===== config.mk =====
export PLATFORM = ihp-sg13g2
export DESIGN_NAME = kpyd_voice_sequencer
export DESIGN_NICKNAME = d
export VERILOG_FILES = /design/src/rtl/kpyd_voice_pkg.sv /design/src/rtl/kpyd_onehot_decode.sv /design/src/rtl/kpyd_voice_sequencer.sv
export SDC_FILE = /design/constraint.sdc
export NUM_CORES = 1
export LEC_CHECK = 0
export ABC_AREA = 1
export BUFFER_PORTS_ARGS = -buffer_cell sg13g2_buf_1
export CORE_MARGIN = 22
export CORE_UTILIZATION = 58
export CTS_BUF_LIST = sg13g2_buf_4
export DETAILED_ROUTE_END_ITERATION = 10
export PLACE_DENSITY = 0.95
export SYNTH_ARGS = -nofsm -noshare
export SYNTH_HDL_FRONTEND = slang
export SYNTH_SLANG_ARGS = --single-unit

===== constraint.sdc =====
create_clock -name clk_i -period 1.7 [get_ports clk_i]
set_input_delay 0 -clock clk_i [delete_from_list [all_inputs] [get_ports clk_i]]
set_output_delay 0 -clock clk_i [all_outputs]
set_load 0.05 [all_outputs]

===== src/rtl/kpyd_voice_pkg.sv =====
// Shared types and the per-voice ROM address table for the keypad sound path.
package kpyd_voice_pkg;

  typedef enum logic [1:0] {
    IDLE  = 2'd0,
    FETCH = 2'd1,
    HOLD  = 2'd2
  } state_e;

  localparam int NUM_VOICES   = 4;
  localparam int VOICE_ADDR_W = 8;

  localparam int VOICE_A = 0;
  localparam int VOICE_B = 1;
  localparam int VOICE_3 = 2;
  localparam int VOICE_6 = 3;

  // Packed so that [v] selects voice v directly.
  localparam logic [NUM_VOICES-1:0][VOICE_ADDR_W-1:0] BASE_ADDR =
    {8'd110, 8'd94, 8'd59, 8'd0};
  localparam logic [NUM_VOICES-1:0][VOICE_ADDR_W-1:0] LAST_ADDR =
    {8'd125, 8'd109, 8'd93, 8'd58};

endpackage


===== src/rtl/kpyd_onehot_decode.sv =====
// Flags a legal key request (exactly one key down) and reports which voice it is.
module kpyd_onehot_decode #(
  parameter int num_voices_p = 4,
  localparam int IW = (num_voices_p > 1) ? $clog2(num_voices_p) : 1
) (
  input  logic [num_voices_p-1:0] kpyd_i,
  output logic                    legal_o,
  output logic [IW-1:0]           idx_o
);

  localparam logic [num_voices_p-1:0] ONE = {{(num_voices_p-1){1'b0}}, 1'b1};

  // Non-zero with no second bit: clearing the lowest set bit leaves nothing.
  assign legal_o = (kpyd_i != '0) && ((kpyd_i & (kpyd_i - ONE)) == '0);

  always_comb begin
    idx_o = '0;
    for (int i = 0; i < num_voices_p; i++) begin
      if (kpyd_i[i]) idx_o = i[IW-1:0];
    end
  end

endmodule


===== src/rtl/kpyd_voice_sequencer.sv =====
// Arbitrates the shared sample ROM between keypad voices and streams the active
// voice's samples, looping over its address range, to the audio sink.
module kpyd_voice_sequencer
  import kpyd_voice_pkg::*;
#(
  parameter int width_p      = 24,
  parameter int addr_width_p = 8,
  parameter int num_voices_p = 4
) (
  input  logic                    clk_i,
  input  logic                    reset_i,
  input  logic [num_voices_p-1:0] kpyd_i,
  output logic [addr_width_p-1:0] rom_addr_o,
  input  logic [width_p-1:0]      rom_data_i,
  output logic [width_p-1:0]      sound_o,
  output logic                    sound_valid_o,
  input  logic                    sound_ready_i,
  output logic [num_voices_p-1:0] voice_o,
  output logic                    wrap_o
);

  localparam int VIW = (num_voices_p > 1) ? $clog2(num_voices_p) : 1;

  logic           key_legal;
  logic [VIW-1:0] key_idx;

  kpyd_onehot_decode #(.num_voices_p(num_voices_p)) u_dec (
    .kpyd_i  (kpyd_i),
    .legal_o (key_legal),
    .idx_o   (key_idx)
  );

  state_e                  state_q, state_d;
  logic [addr_width_p-1:0] addr_q, addr_d;
  logic [width_p-1:0]      sound_q, sound_d;
  logic                    valid_q, valid_d;
  logic [VIW-1:0]          vidx_q, vidx_d;

  function automatic logic [addr_width_p-1:0] base_of(input logic [VIW-1:0] v);
    return addr_width_p'(BASE_ADDR[v]);
  endfunction

  function automatic logic [addr_width_p-1:0] last_of(input logic [VIW-1:0] v);
    return addr_width_p'(LAST_ADDR[v]);
  endfunction

  logic handshake, at_last, same_key;
  assign handshake = (state_q == HOLD) && sound_ready_i;
  assign at_last   = (addr_q == last_of(vidx_q));
  assign same_key  = key_legal && (key_idx == vidx_q);

  always_comb begin
    state_d = state_q;
    addr_d  = addr_q;
    sound_d = sound_q;
    valid_d = valid_q;
    vidx_d  = vidx_q;
    unique case (state_q)
      IDLE: begin
        if (key_legal) begin
          vidx_d  = key_idx;
          addr_d  = base_of(key_idx);
          state_d = FETCH;
        end
      end
      FETCH: begin
        sound_d = rom_data_i;
        valid_d = 1'b1;
        state_d = HOLD;
      end
      HOLD: begin
        if (sound_ready_i) begin
          valid_d = 1'b0;
          if (same_key) begin
            // Wrap by table compare so no address outside the voice is issued.
            addr_d  = at_last ? base_of(vidx_q) : addr_q + addr_width_p'(1);
            state_d = FETCH;
          end else begin
            sound_d = '0;
            state_d = IDLE;
          end
        end
      end
      default: state_d = IDLE;
    endcase
  end

  always_ff @(posedge clk_i or negedge reset_i) begin
    if (!reset_i) begin
      state_q <= IDLE;
      addr_q  <= '0;
      sound_q <= '0;
      valid_q <= 1'b0;
      vidx_q  <= '0;
    end else begin
      state_q <= state_d;
      addr_q  <= addr_d;
      sound_q <= sound_d;
      valid_q <= valid_d;
      vidx_q  <= vidx_d;
    end
  end

  always_comb begin
    voice_o = '0;
    if (state_q != IDLE) voice_o[vidx_q] = 1'b1;
  end

  assign rom_addr_o    = addr_q;
  assign sound_o       = sound_q;
  assign sound_valid_o = valid_q;
  assign wrap_o        = handshake && at_last;

endmodule


# == Yosys cells after proc, flatten, opt, wreduce, memory -nomap -nowiden ==
# Cells that the tools add are included.
# totals
register_bits,37
out_inout_bits,38
# op_classes
reduce_logical,16
eq_ne,8
n_addsub,2
n_lt_le_gt_ge,3
bitwise_logic,1
n_mux,26
# ops
cell,count
8-bit 2-to-1 mux,7
8-bit binary-select mux with 2-bit select,3
24-bit 2-to-1 mux,2
24-bit one-hot mux with 2 select lines,1
8-bit one-hot mux with 2 select lines,1
8-bit by 1-bit adder with 8-bit output (second input constant),1
8-bit == test,1
2-bit 2-to-1 mux,4
2-bit inequality test (second input constant),4
2-bit by 3-bit < comparator with 1-bit output (second input constant),2
2-bit one-hot mux with 3 select lines,1
2-bit AND reduction,3
2-bit nonzero test,3
1-bit logical AND,5
4-bit bitwise AND,1
4-bit logical NOT,1
1-bit 2-to-1 mux,4
4-bit 2-to-1 mux,1
4-bit AND reduction,1
4-bit nonzero test,1
4-bit by 1-bit subtractor with 4-bit output (second input constant),1
3-bit AND reduction,1
1-bit demux with 2-bit select,1
2-bit by 1-bit == test with 1-bit output (second input constant),1
5 further kinds,5

# == Logic depth before layout (Yosys ltp) ==
# Gate-level depths: netlist (run 1).
# logic_depth
depth_word,8
depth_mapped,11
mapped_depth_nobuf,11

# == Hierarchy ==
# Synthesis (run 1) repeated with hierarchy kept, for this count alone.
# unflattened
hier_cells,246
area_unflattened_um2,3519.9
# by_module_without_submodules
module,cells_per_inst,instances,seq_area_each_um2,area_per_inst_um2
kpyd_voice_sequencer,234,1,1812.6,3418.3
kpyd_onehot_decode,12,1,0.0,101.6

# == Worst setup path after synthesis (run 1) ==
# Ideal clock, no wire load.
# synth_path
kind,flip-flop to output port
startpoint,register addr_q[1] (netlist: rom_addr_o[1])
endpoint,output wrap_o
path_slack_ns,0.385
path_stages_with_launch,8
path_buffers,0
required_ns,1.700
t_arrival_ns,1.315
cell_sequence,dfrbpq_1 inv_1 nor2_1 nor2b_1 nor2b_1 nor2_2 nand2_2 nor3_1
# synth_via
elab_chain_cells,2
# synth_lines
element,line_no,source
start: declaration,kpyd_voice_sequencer.sv:34,"logic [addr_width_p-1:0] addr_q, addr_d;"
start signal: assignment,kpyd_voice_sequencer.sv:97,addr_q <= addr_d;
8-bit == test,kpyd_voice_sequencer.sv:49,assign at_last = (addr_q == last_of(vidx_q));
1-bit logical AND,kpyd_voice_sequencer.sv:112,assign wrap_o = handshake && at_last;
end: declaration,kpyd_voice_sequencer.sv:19,output logic wrap_o
# No other way between the ends.

# == Final worst setup path (run 1) ==
# layout_path
startpoint,register state_q[0]
endpoint,register sound_q[14] (netlist: sound_o[14])
# layout_via
elab_chain_cells,3
# layout_lines
element,line_no,source
start: declaration,kpyd_voice_sequencer.sv:33,"state_e state_q, state_d;"
start signal: assignment,kpyd_voice_sequencer.sv:96,state_q <= state_d;
2-bit == test or 2-bit by 1-bit == test with 1-bit output (tied branches),kpyd_voice_sequencer.sv:58,unique case (state_q)
2-bit inequality test (no line) or 2-bit nonzero test (tied branches),n/a,
3-bit AND reduction (no line),n/a,
end signal: assignment,kpyd_voice_sequencer.sv:98,sound_q <= sound_d;
end: declaration,kpyd_voice_sequencer.sv:35,"logic [width_p-1:0] sound_q, sound_d;"
# Several ways; a longest one is shown, not always the timed one.
# A chain may end at the register's enable or synchronous reset.

==> qor.csv, run 1 <==
metric,value,unit
fp.coreArea,0.00633,mm2
grt_pass1_wl,13.8,mm
grt-ovfl-total,0,
route.detailed.drc,0,
p_leak,136,nW
vias,2162,
nets,403,
fin_ws,292,ps
die_w,124,um
synth_compound_area_frac,0.0964,
nWellTaps,0,
grtUsageTotal,0.0821,
crit_arrival,1500,ps
multi_input_area,0.00146,mm2
ys_ff_latch,37,
ys_seq_area_frac,0.486,
numCtsBuffers,9,
cp-endpoint,sound_o[14],
hpwl,6.40,mm
setup_viol,0,
cts_root_buffer,buf_4,
syn_area,0.00373,mm2
drtAntennaViolNets,0,
layout_commonest_cell,buf_1,
area_delta_synth_final,26.1,%
yosysWarningCount,1,
reg2reg_depth,9,
rr_startpoint,state_q[0],
finalHoldViolations,0,
finalClockSkew,5.50,ps
preCtsSetupSlack,360,ps
drtPass1Iterations,4,
clock-sinks,37,
layout-drive-gt1-share,0.0456,
fin_tns_setup,0,ps
die_h,124,um
startpoint_type,flop,
synth_comb_area_leader,simple AND/OR/NAND/NOR gates,
p_comb_frac,0.462,
drv_slew,0,
period_minus_slack,1410,ps
routed_via_density,5.80,
crit_type,flop to flop,
syn_inst,259,
synth_xor_area_frac,0.0195,
fillers,260,
drt_iter0_markers,160,
p_clk_frac,0.095,
final_cell_mix,"buf_1, inv_1, nand3_1",
portBuffers,68,
cts_max_level,3,
p_sw_frac,0.421,
ff_latch_area,0.00181,mm2
placement.cell_area,0.00415,mm2
cts_tree,done,
synth_mux_area_frac,0,
cp_max_fo,8,
p_int,2.47,mW
clkTransAtPathRegs,40,ps
ys_types,21,
powerDensity,907,mW/mm2
yosys.area_share.simple,0.277,
rows,21,
grt_max_degree,9,
period_share,0.828,
clock.fmax,710,MHz
fin_cells,373,
first_global_vias,2028,
start_util,0.589,
drt_wl_total,8.96,mm
tightest_slew,319,ps
cp-end-kind,flop,
fin_area,0.00470,mm2
critPathLaunch,state_q[0],
placedCellCount,336,
drv_fanout,0,
avgSynthCellArea,14.4,um2
syn_nets,290,
status,finished clean,
wire_per_inst,24.0,um
num_io_pins,69,
finalWeightedCongestion,0.519,
antenna_found_initial,0,
hold_path_class,primary input to async pin,
slew_headroom,0.873,
die_area,0.0154,mm2
r2r_end,sound_o[14],
rsz0062_at_grt,false,
max_cap_viol_count,0,
cts_resized,0,
antenna_cells,0,
fin_hold_ws,60.6,ps
cts_buffer_depth,2,
cp.required,1790,ps
switchingPower,1.79,mW
peakVddDrop,6820,uV
r2r_slack,290,ps
insertion_delay,220,ps
postCtsSetupBuffers,0,
seq_power_share,0.442,
routing by layer:
layer   vias up  track usage  routed length, um
Metal5        -            0                 45
Metal4        2       0.0125                866
Metal3      111        0.102               3260
Metal2      972        0.233               4780
Metal1     1077            -                  -
cells in the mapped netlist (all sizes together):
master | count | area, um2
dfrbpq | 37 | 1810
nand2b | 5 | 45.4
nand3b | 1 | 12.7
nand2 | 36 | 272
nand3 | 38 | 345
nor2b | 8 | 72.6
a21oi | 6 | 59.9
nor2 | 32 | 240
and2 | 1 | 9.07
inv | 43 | 238
nor3 | 4 | 36.3
buf | 10 | 212
xnor2 | 5 | 72.6
o21ai | 33 | 299
final cells by class:
| cell class | instances | share of cell area |
|---|---|---|
| flip-flops and latches | 37 | 0.386 |
| multi-input cells | 169 | 0.311 |
| repair buffers | 112 | 0.221 |
| inverters | 43 | 0.0506 |
| clock buffers | 9 | 0.0278 |
| clock inverters | 3 | 0.00347 |
sequential cells by signal, indices dropped and copies added, names as in the netlist:
register and flops:
rom_addr_o 8, sound_o 24, sound_valid_o 1, state_q 2, vidx_q 2
kinds of logic after synthesis:
kind of cell,Yosys count
flip-flops,37
buffers and inverters,53
XOR/XNOR,5
AO/OA/AOI/OAI,39
AND/OR/NAND/NOR,125
through the flow:
stage               utilization  power (mW)
floorplan                     -        3.48
global placement          0.655        3.72
detailed placement        0.655        3.79
CTS                       0.743        4.22
global route              0.743        4.50
finish                    0.743        4.26
power groups by stage:
stage,registers [mW],logic [mW],clock network (mW)
2_1_floorplan,2.40,1.07,0
3_3_place_gp,1.87,1.85,0
3_5_place_dp,1.89,1.89,0
4_1_cts,1.88,1.94,0.403
5_1_grt,1.91,2.14,0.451
6_report,1.88,1.97,0.406
critical path: stages (launching register included):
cell,delay (ps)
dfrbpq_1,200
nand2b_1,90
buf_1,140
nor2_1,60
nand3_1,70
and2_1,170
buf_1,150
buf_1,190
nand3_1,150
o21ai_1,60
timing repair:
action,CTS,global route
endpoints found under the hold margin,25,0
endpoints found under the setup margin,0,0
hold buffers,25,0
worst min path at each step:
stage,from,to
5_1_grt,reset_i,sound_o[14]
6_report,reset_i,sound_o[19]
3_5_place_dp,sound_ready_i,state_q[1]
2_1_floorplan,sound_ready_i,state_q[1]
3_3_place_gp,rom_data_i[23],sound_o[23]
4_1_cts,reset_i,sound_o[14]
Power figures use the tool's default switching activity.
==> run 2: changes to the inputs <==
--- a/config.mk
+++ b/config.mk
@@ -8,10 +8,10 @@
 export ABC_AREA = 1
 export BUFFER_PORTS_ARGS = -buffer_cell sg13g2_buf_1
 export CORE_MARGIN = 22
-export CORE_UTILIZATION = 58
+export CORE_UTILIZATION = 48
 export CTS_BUF_LIST = sg13g2_buf_4
 export DETAILED_ROUTE_END_ITERATION = 10
-export PLACE_DENSITY = 0.95
+export PLACE_DENSITY = 0.86
 export SYNTH_ARGS = -nofsm -noshare
 export SYNTH_HDL_FRONTEND = slang
 export SYNTH_SLANG_ARGS = --single-unit
==> constraint.sdc (replaced) <==
create_clock -name clk_i -period 1.13 [get_ports clk_i]
set_input_delay 0 -clock clk_i [delete_from_list [all_inputs] [get_ports clk_i]]
set_output_delay 0 -clock clk_i [all_outputs]
set_load 0.05 [all_outputs]
==> qor.csv, run 2 (synthesis results as in run 1) <==
metric,value,unit,change
cp_slowest_stage_delay,210,ps,about the same
placement.cell_area,0.00439,mm2,+5.8%
period_share,1.08,,
insertion_delay,230,ps,about the same
crit_type,flop to primary output,,
final_cell_mix,"buf_1, inv_1, nand3_1",,
cts_max_level,3,,unchanged
cts_tree,done,,
powerDensity,1370,mW/mm2,+51%
finalWeightedCongestion,0.519,,-0.12%
largest_reg_flops,24,,unchanged
peakVddDrop,14200,uV,+110%
clock-sinks,37,,unchanged
drv_slew,0,,unchanged
drtAntennaViolNets,0,,unchanged
crit_chain,buf_1 > nand2_1 > nand2_1 > nand3_1 > nand2_2 > nand2_2 > buf_1 > nor3_2 > buf_8,,
num_io_pins,69,,unchanged
nets,438,,+8.7%
drtPass1Iterations,5,,+1
drt_iter0_markers,178,,+11%
fin_ws,-92.4,ps,-384 ps
rsz0062_at_grt,true,,
nWellTaps,0,,unchanged
cp-end-kind,primary output,,
antenna_cells,0,,unchanged
fin_tns_setup,-976,ps,-976 ps
numCtsBuffers,9,,unchanged
layout-drive-gt1-share,0.131,,+0.0855
cp_num_buf_inv,3,,unchanged
cts_buffer_depth,2,,unchanged
status,finished with violations,,
path_delay_family,simple AND/OR/NAND/NOR gates,,
clock.fmax,818,MHz,
route.detailed.drc,0,,unchanged
hpwl,6.46,mm,+0.94%
clkTransAtPathRegs,50,ps,about the same
p_leak,192,nW,+41%
violations,setup timing,,
grt_max_degree,9,,unchanged
grt-ovfl-total,0,,unchanged
start_util,0.488,,-0.101
setup_viol,30,,+30
final_util,0.682,,-0.0609
grtUsageTotal,0.0728,,-0.00932
grt_pass1_wl,13.9,mm,+0.78%
slew_headroom,0.897,,+0.0247
die_h,132,um,+6.4%
cp_slowest_cell,dfrbpq_2,,
cp_max_fo,4,,-4
rows,23,,+9.5%
vias,2301,,+6.4%
wire_per_inst,23.8,um,-0.87%
crit_arrival,1220,ps,-280 ps
area_delta_synth_final,39.8,%,
period_minus_slack,1220,ps,
first_global_vias,2140,,+5.5%
routed_via_density,5.58,,-3.6%
finalHoldViolations,0,,unchanged
antenna_found_initial,0,,unchanged
finalClockSkew,11.2,ps,+5.67 ps
max_cap_viol_count,0,,unchanged
tightest_slew,257,ps,-62.1 ps
portBuffers,68,,unchanged
fp.coreArea,0.00764,mm2,+21%
die_w,132,um,+6.4%
die_area,0.0175,mm2,+13%
drv_fanout,0,,unchanged
cp.required,1130,ps,-660 ps
startpoint_type,flop,,
hold_path_class,primary input to flop,,
drt_wl_total,9.81,mm,+9.5%
cts_root_buffer,buf_4,,
layout_commonest_cell,buf_1,,
fin_area,0.00521,mm2,+11%
## run 2: layout make-up
class / instances / area (um2)
Multi-Input combinational cell: 169 / 1510
Inverter: 43 / 243
Fill cell: 357 / 2430
Clock inverter: 7 / 38.1
Clock buffer: 9 / 131
Sequential cell: 37 / 1830
Timing Repair Buffer: 147 / 1470
## run 2: metal layers
metal,wire [um],global-route usage,vias up
Metal1,-,-,1154
Metal2,5490,0.215,1055
Metal3,3600,0.0925,90
Metal4,706,0,2
Metal5,9,0,-
## run 2: final timing paths
kind | from | to | slack, ps | depth (start not counted)
min | kpyd_i[3] | vidx_q[0] | 150 | 4
max | vidx_q[1] | wrap_o | -90 | 9
max in group asynchronous | reset_i | sound_o[3] | 760 | 2
min reg2reg | sound_o[14] | sound_o[14] | 300 | 2
min in group asynchronous | reset_i | sound_o[8] | 200 | 2
max reg2reg | vidx_q[1] | rom_addr_o[2] | -90 | 12
## run 2: metrics by stage
| stage | cells | setup WS (ps) | total power, mW | hold WS [ps] |
|---|---|---|---|---|
| after floorplan | 259 | 0.145 | 5.25 | 82.6 |
| after global placement | 358 | 11.5 | 5.88 | 160 |
| after detailed placement | 358 | -2.52 | 5.96 | 167 |
| after CTS | 404 | -88.5 | 6.72 | 141 |
| after global routing | 412 | -197 | 7.53 | 149 |
| final | 412 | -92.4 | 7.16 | 148 |
## run 2: power by group
part,switching [mW],internal [mW]
registers,0.243,2.61
logic,2.36,1.29
clock network,0.335,0.311
total,2.94,4.21
## run 2: repair_timing
action,CTS,global route
setup buffers,6,9
resized for setup,7,24
pin swaps,3,9
hold buffers,25,0
setup endpoints to repair,15,31
endpoints found under the hold margin,25,0
## run 2: worst register-to-register path, stage delays in order (launching register included)
cell and delay (ps):
dfrbpq_2 210, buf_1 80, nand2_1 80, nand2_1 70, nand3_1 90, nand2_2 70, nand2_2 70, buf_1 90
buf_8 80, nand2_1 30, a21oi_1 70, nor2_1 100, nor2b_1 50
==> run 3: changes to the inputs <==
--- a/config.mk
+++ b/config.mk
@@ -6,12 +6,11 @@
 export NUM_CORES = 1
 export LEC_CHECK = 0
 export ABC_AREA = 1
-export BUFFER_PORTS_ARGS = -buffer_cell sg13g2_buf_1
-export CORE_MARGIN = 22
-export CORE_UTILIZATION = 48
+export CORE_UTILIZATION = 57
 export CTS_BUF_LIST = sg13g2_buf_4
 export DETAILED_ROUTE_END_ITERATION = 10
-export PLACE_DENSITY = 0.86
+export DONT_BUFFER_PORTS = 1
+export PLACE_DENSITY = 0.85
 export SYNTH_ARGS = -nofsm -noshare
 export SYNTH_HDL_FRONTEND = slang
 export SYNTH_SLANG_ARGS = --single-unit
==> constraint.sdc (replaced) <==
create_clock -name clk_i -period 1.13 [get_ports clk_i]
set_input_delay 0.0565 -clock clk_i [delete_from_list [all_inputs] [get_ports clk_i]]
set_output_delay 0.0565 -clock clk_i [all_outputs]
set_load 0.05 [all_outputs]
==> qor.csv, run 3 (synthesis results as in run 1) <==
metric,value,unit,change
numCtsBuffers,9,,unchanged
portBuffers,0,,-100%
cp.required,1220,ps,+90 ps
metal2_usage,0.238,,+0.0239
cp_max_fo,8,,+4
rsz0062_at_grt,true,,
start_util,0.586,,+0.0977
layout-drive-gt1-share,0.158,,+0.0270
cp_slowest_stage_delay,230,ps,+20 ps
die_h,116,um,-12%
fp.coreArea,0.00636,mm2,-17%
antenna_cells,0,,unchanged
first_global_vias,1921,,-10%
route.detailed.drc,0,,unchanged
startpoint_type,flop,,
peakVddDrop,12700,uV,-10%
rows,21,,-8.7%
clock.fmax,832,MHz,+1.7%
final_util,0.744,,+0.0619
cts_root_buffer,buf_4,,
final_cell_mix,"inv_1, buf_1, nand3_1",,
nWellTaps,0,,unchanged
powerDensity,1430,mW/mm2,+4.3%
path_delay_family,simple AND/OR/NAND/NOR gates,,
p_leak,138,nW,-28%
routed_via_density,5.91,,+5.8%
fillers,277,,-22%
finalHoldViolations,0,,unchanged
cts_max_level,3,,unchanged
max_cap_viol_count,0,,unchanged
num_io_pins,69,,unchanged
tightest_slew,264,ps,+6.98 ps
vias,2057,,-11%
hold_path_class,primary input to flop,,
grt-ovfl-total,0,,unchanged
ff_latch_area,0.00183,mm2,unchanged
drv_fanout,1,,+1
drtAntennaViolNets,0,,unchanged
drtPass1Iterations,4,,-1
layout_commonest_cell,inv_1,,
area_delta_synth_final,27.1,%,
fin_hold_ws,23.6,ps,-125 ps
crit_type,flop to flop,,
cts_tree,done,,
clock-sinks,37,,unchanged
cp_num_buf_inv,3,,unchanged
violations,"fanout limit, setup timing",,
slew_headroom,0.895,,-0.00278
wire_per_inst,24.4,um,+2.5%
setup_viol,24,,-20%
preCtsSetupSlack,-68.0,ps,-65.5 ps
grt_pass1_wl,12.9,mm,-7.3%
period_minus_slack,1200,ps,-20.1 ps
cp-end-kind,flop,,
use_metal3,0.114,,+0.0219
crit_chain,buf_2 > xnor2_1 > nor2_1 > nand3_1 > and2_2 > buf_8 > buf_8 > nand3_1 > o21ai_1,,
cp_slowest_cell,dfrbpq_2,,
die_w,116,um,-12%
crit_arrival,1290,ps,+70 ps
finalClockSkew,7.55,ps,-3.62 ps
status,finished with violations,,
period_share,1.06,,-0.0178
grt_max_degree,38,,+29
insertion_delay,220,ps,about the same
drv_slew,0,,unchanged
grtUsagemetal4,0,,unchanged
finalWeightedCongestion,0.487,,-6.1%
busiest_layer,Metal2,,
antenna_found_initial,0,,unchanged
hpwl,5.58,mm,-14%
drt_wl_total,8.49,mm,-13%
clkTransAtPathRegs,50,ps,about the same
fin_ws,-72.3,ps,+20.1 ps
nets,374,,-15%
multi_input_area,0.00152,mm2,+0.84%
die_area,0.0134,mm2,-23%
drt_iter0_markers,120,,-33%
cts_buffer_depth,2,,unchanged
fin_tns_setup,-778,ps,+198 ps
grtUsageTotal,0.0840,,+0.0112
largest_reg_flops,24,,unchanged
-- run 3: final cells by class --
type,instances,area share
Clock buffer,9,0.0276
Clock inverter,7,0.00805
Inverter,43,0.0513
Multi-Input combinational cell,169,0.321
Sequential cell,37,0.385
Timing Repair Buffer,83,0.207
-- run 3: timing repair --
item / in CTS / in global routing
setup buffers: 7 / 9
hold endpoints to repair: 62 / 37
hold buffers: 25 / 1
pin swaps: 5 / 7
gates resized for setup: 18 / 16
setup endpoints to repair: 15 / 34
-- run 3: stage by stage --
stage,cell area (um2),power [mW],cells
2_1_floorplan,3740,5.25,259
3_3_place_gp,3880,5.60,292
3_5_place_dp,3880,5.68,292
4_1_cts,4560,6.49,340
5_1_grt,4740,7.19,348
6_report,4740,6.78,348
-- run 3: where the power goes --
group	total [mW]	switching (mW)	internal (mW)
Combinational	2.62	1.55	1.07
Clock	0.629	0.318	0.311
Sequential	3.54	0.922	2.61
Total	6.78	2.79	3.99
-- run 3: layer usage --
layer,routed length (um),up-vias
Metal2,4930,950
Metal5,11,-
Metal1,-,1023
Metal4,346,2
Metal3,3210,82
-- run 3: path summary, 6_finish.rpt --
check,to,start,depth (start not counted),slack (ps)
setup reg to reg,sound_o[10],vidx_q[1],9,-70
hold / removal,vidx_q[1],kpyd_i[2],2,20
hold reg to reg,rom_addr_o[5],rom_addr_o[5],2,320
min in group asynchronous,sound_o[6],reset_i,1,40
setup / recovery,sound_o[10],vidx_q[1],9,-70
max in group asynchronous,sound_o[20],reset_i,1,1050
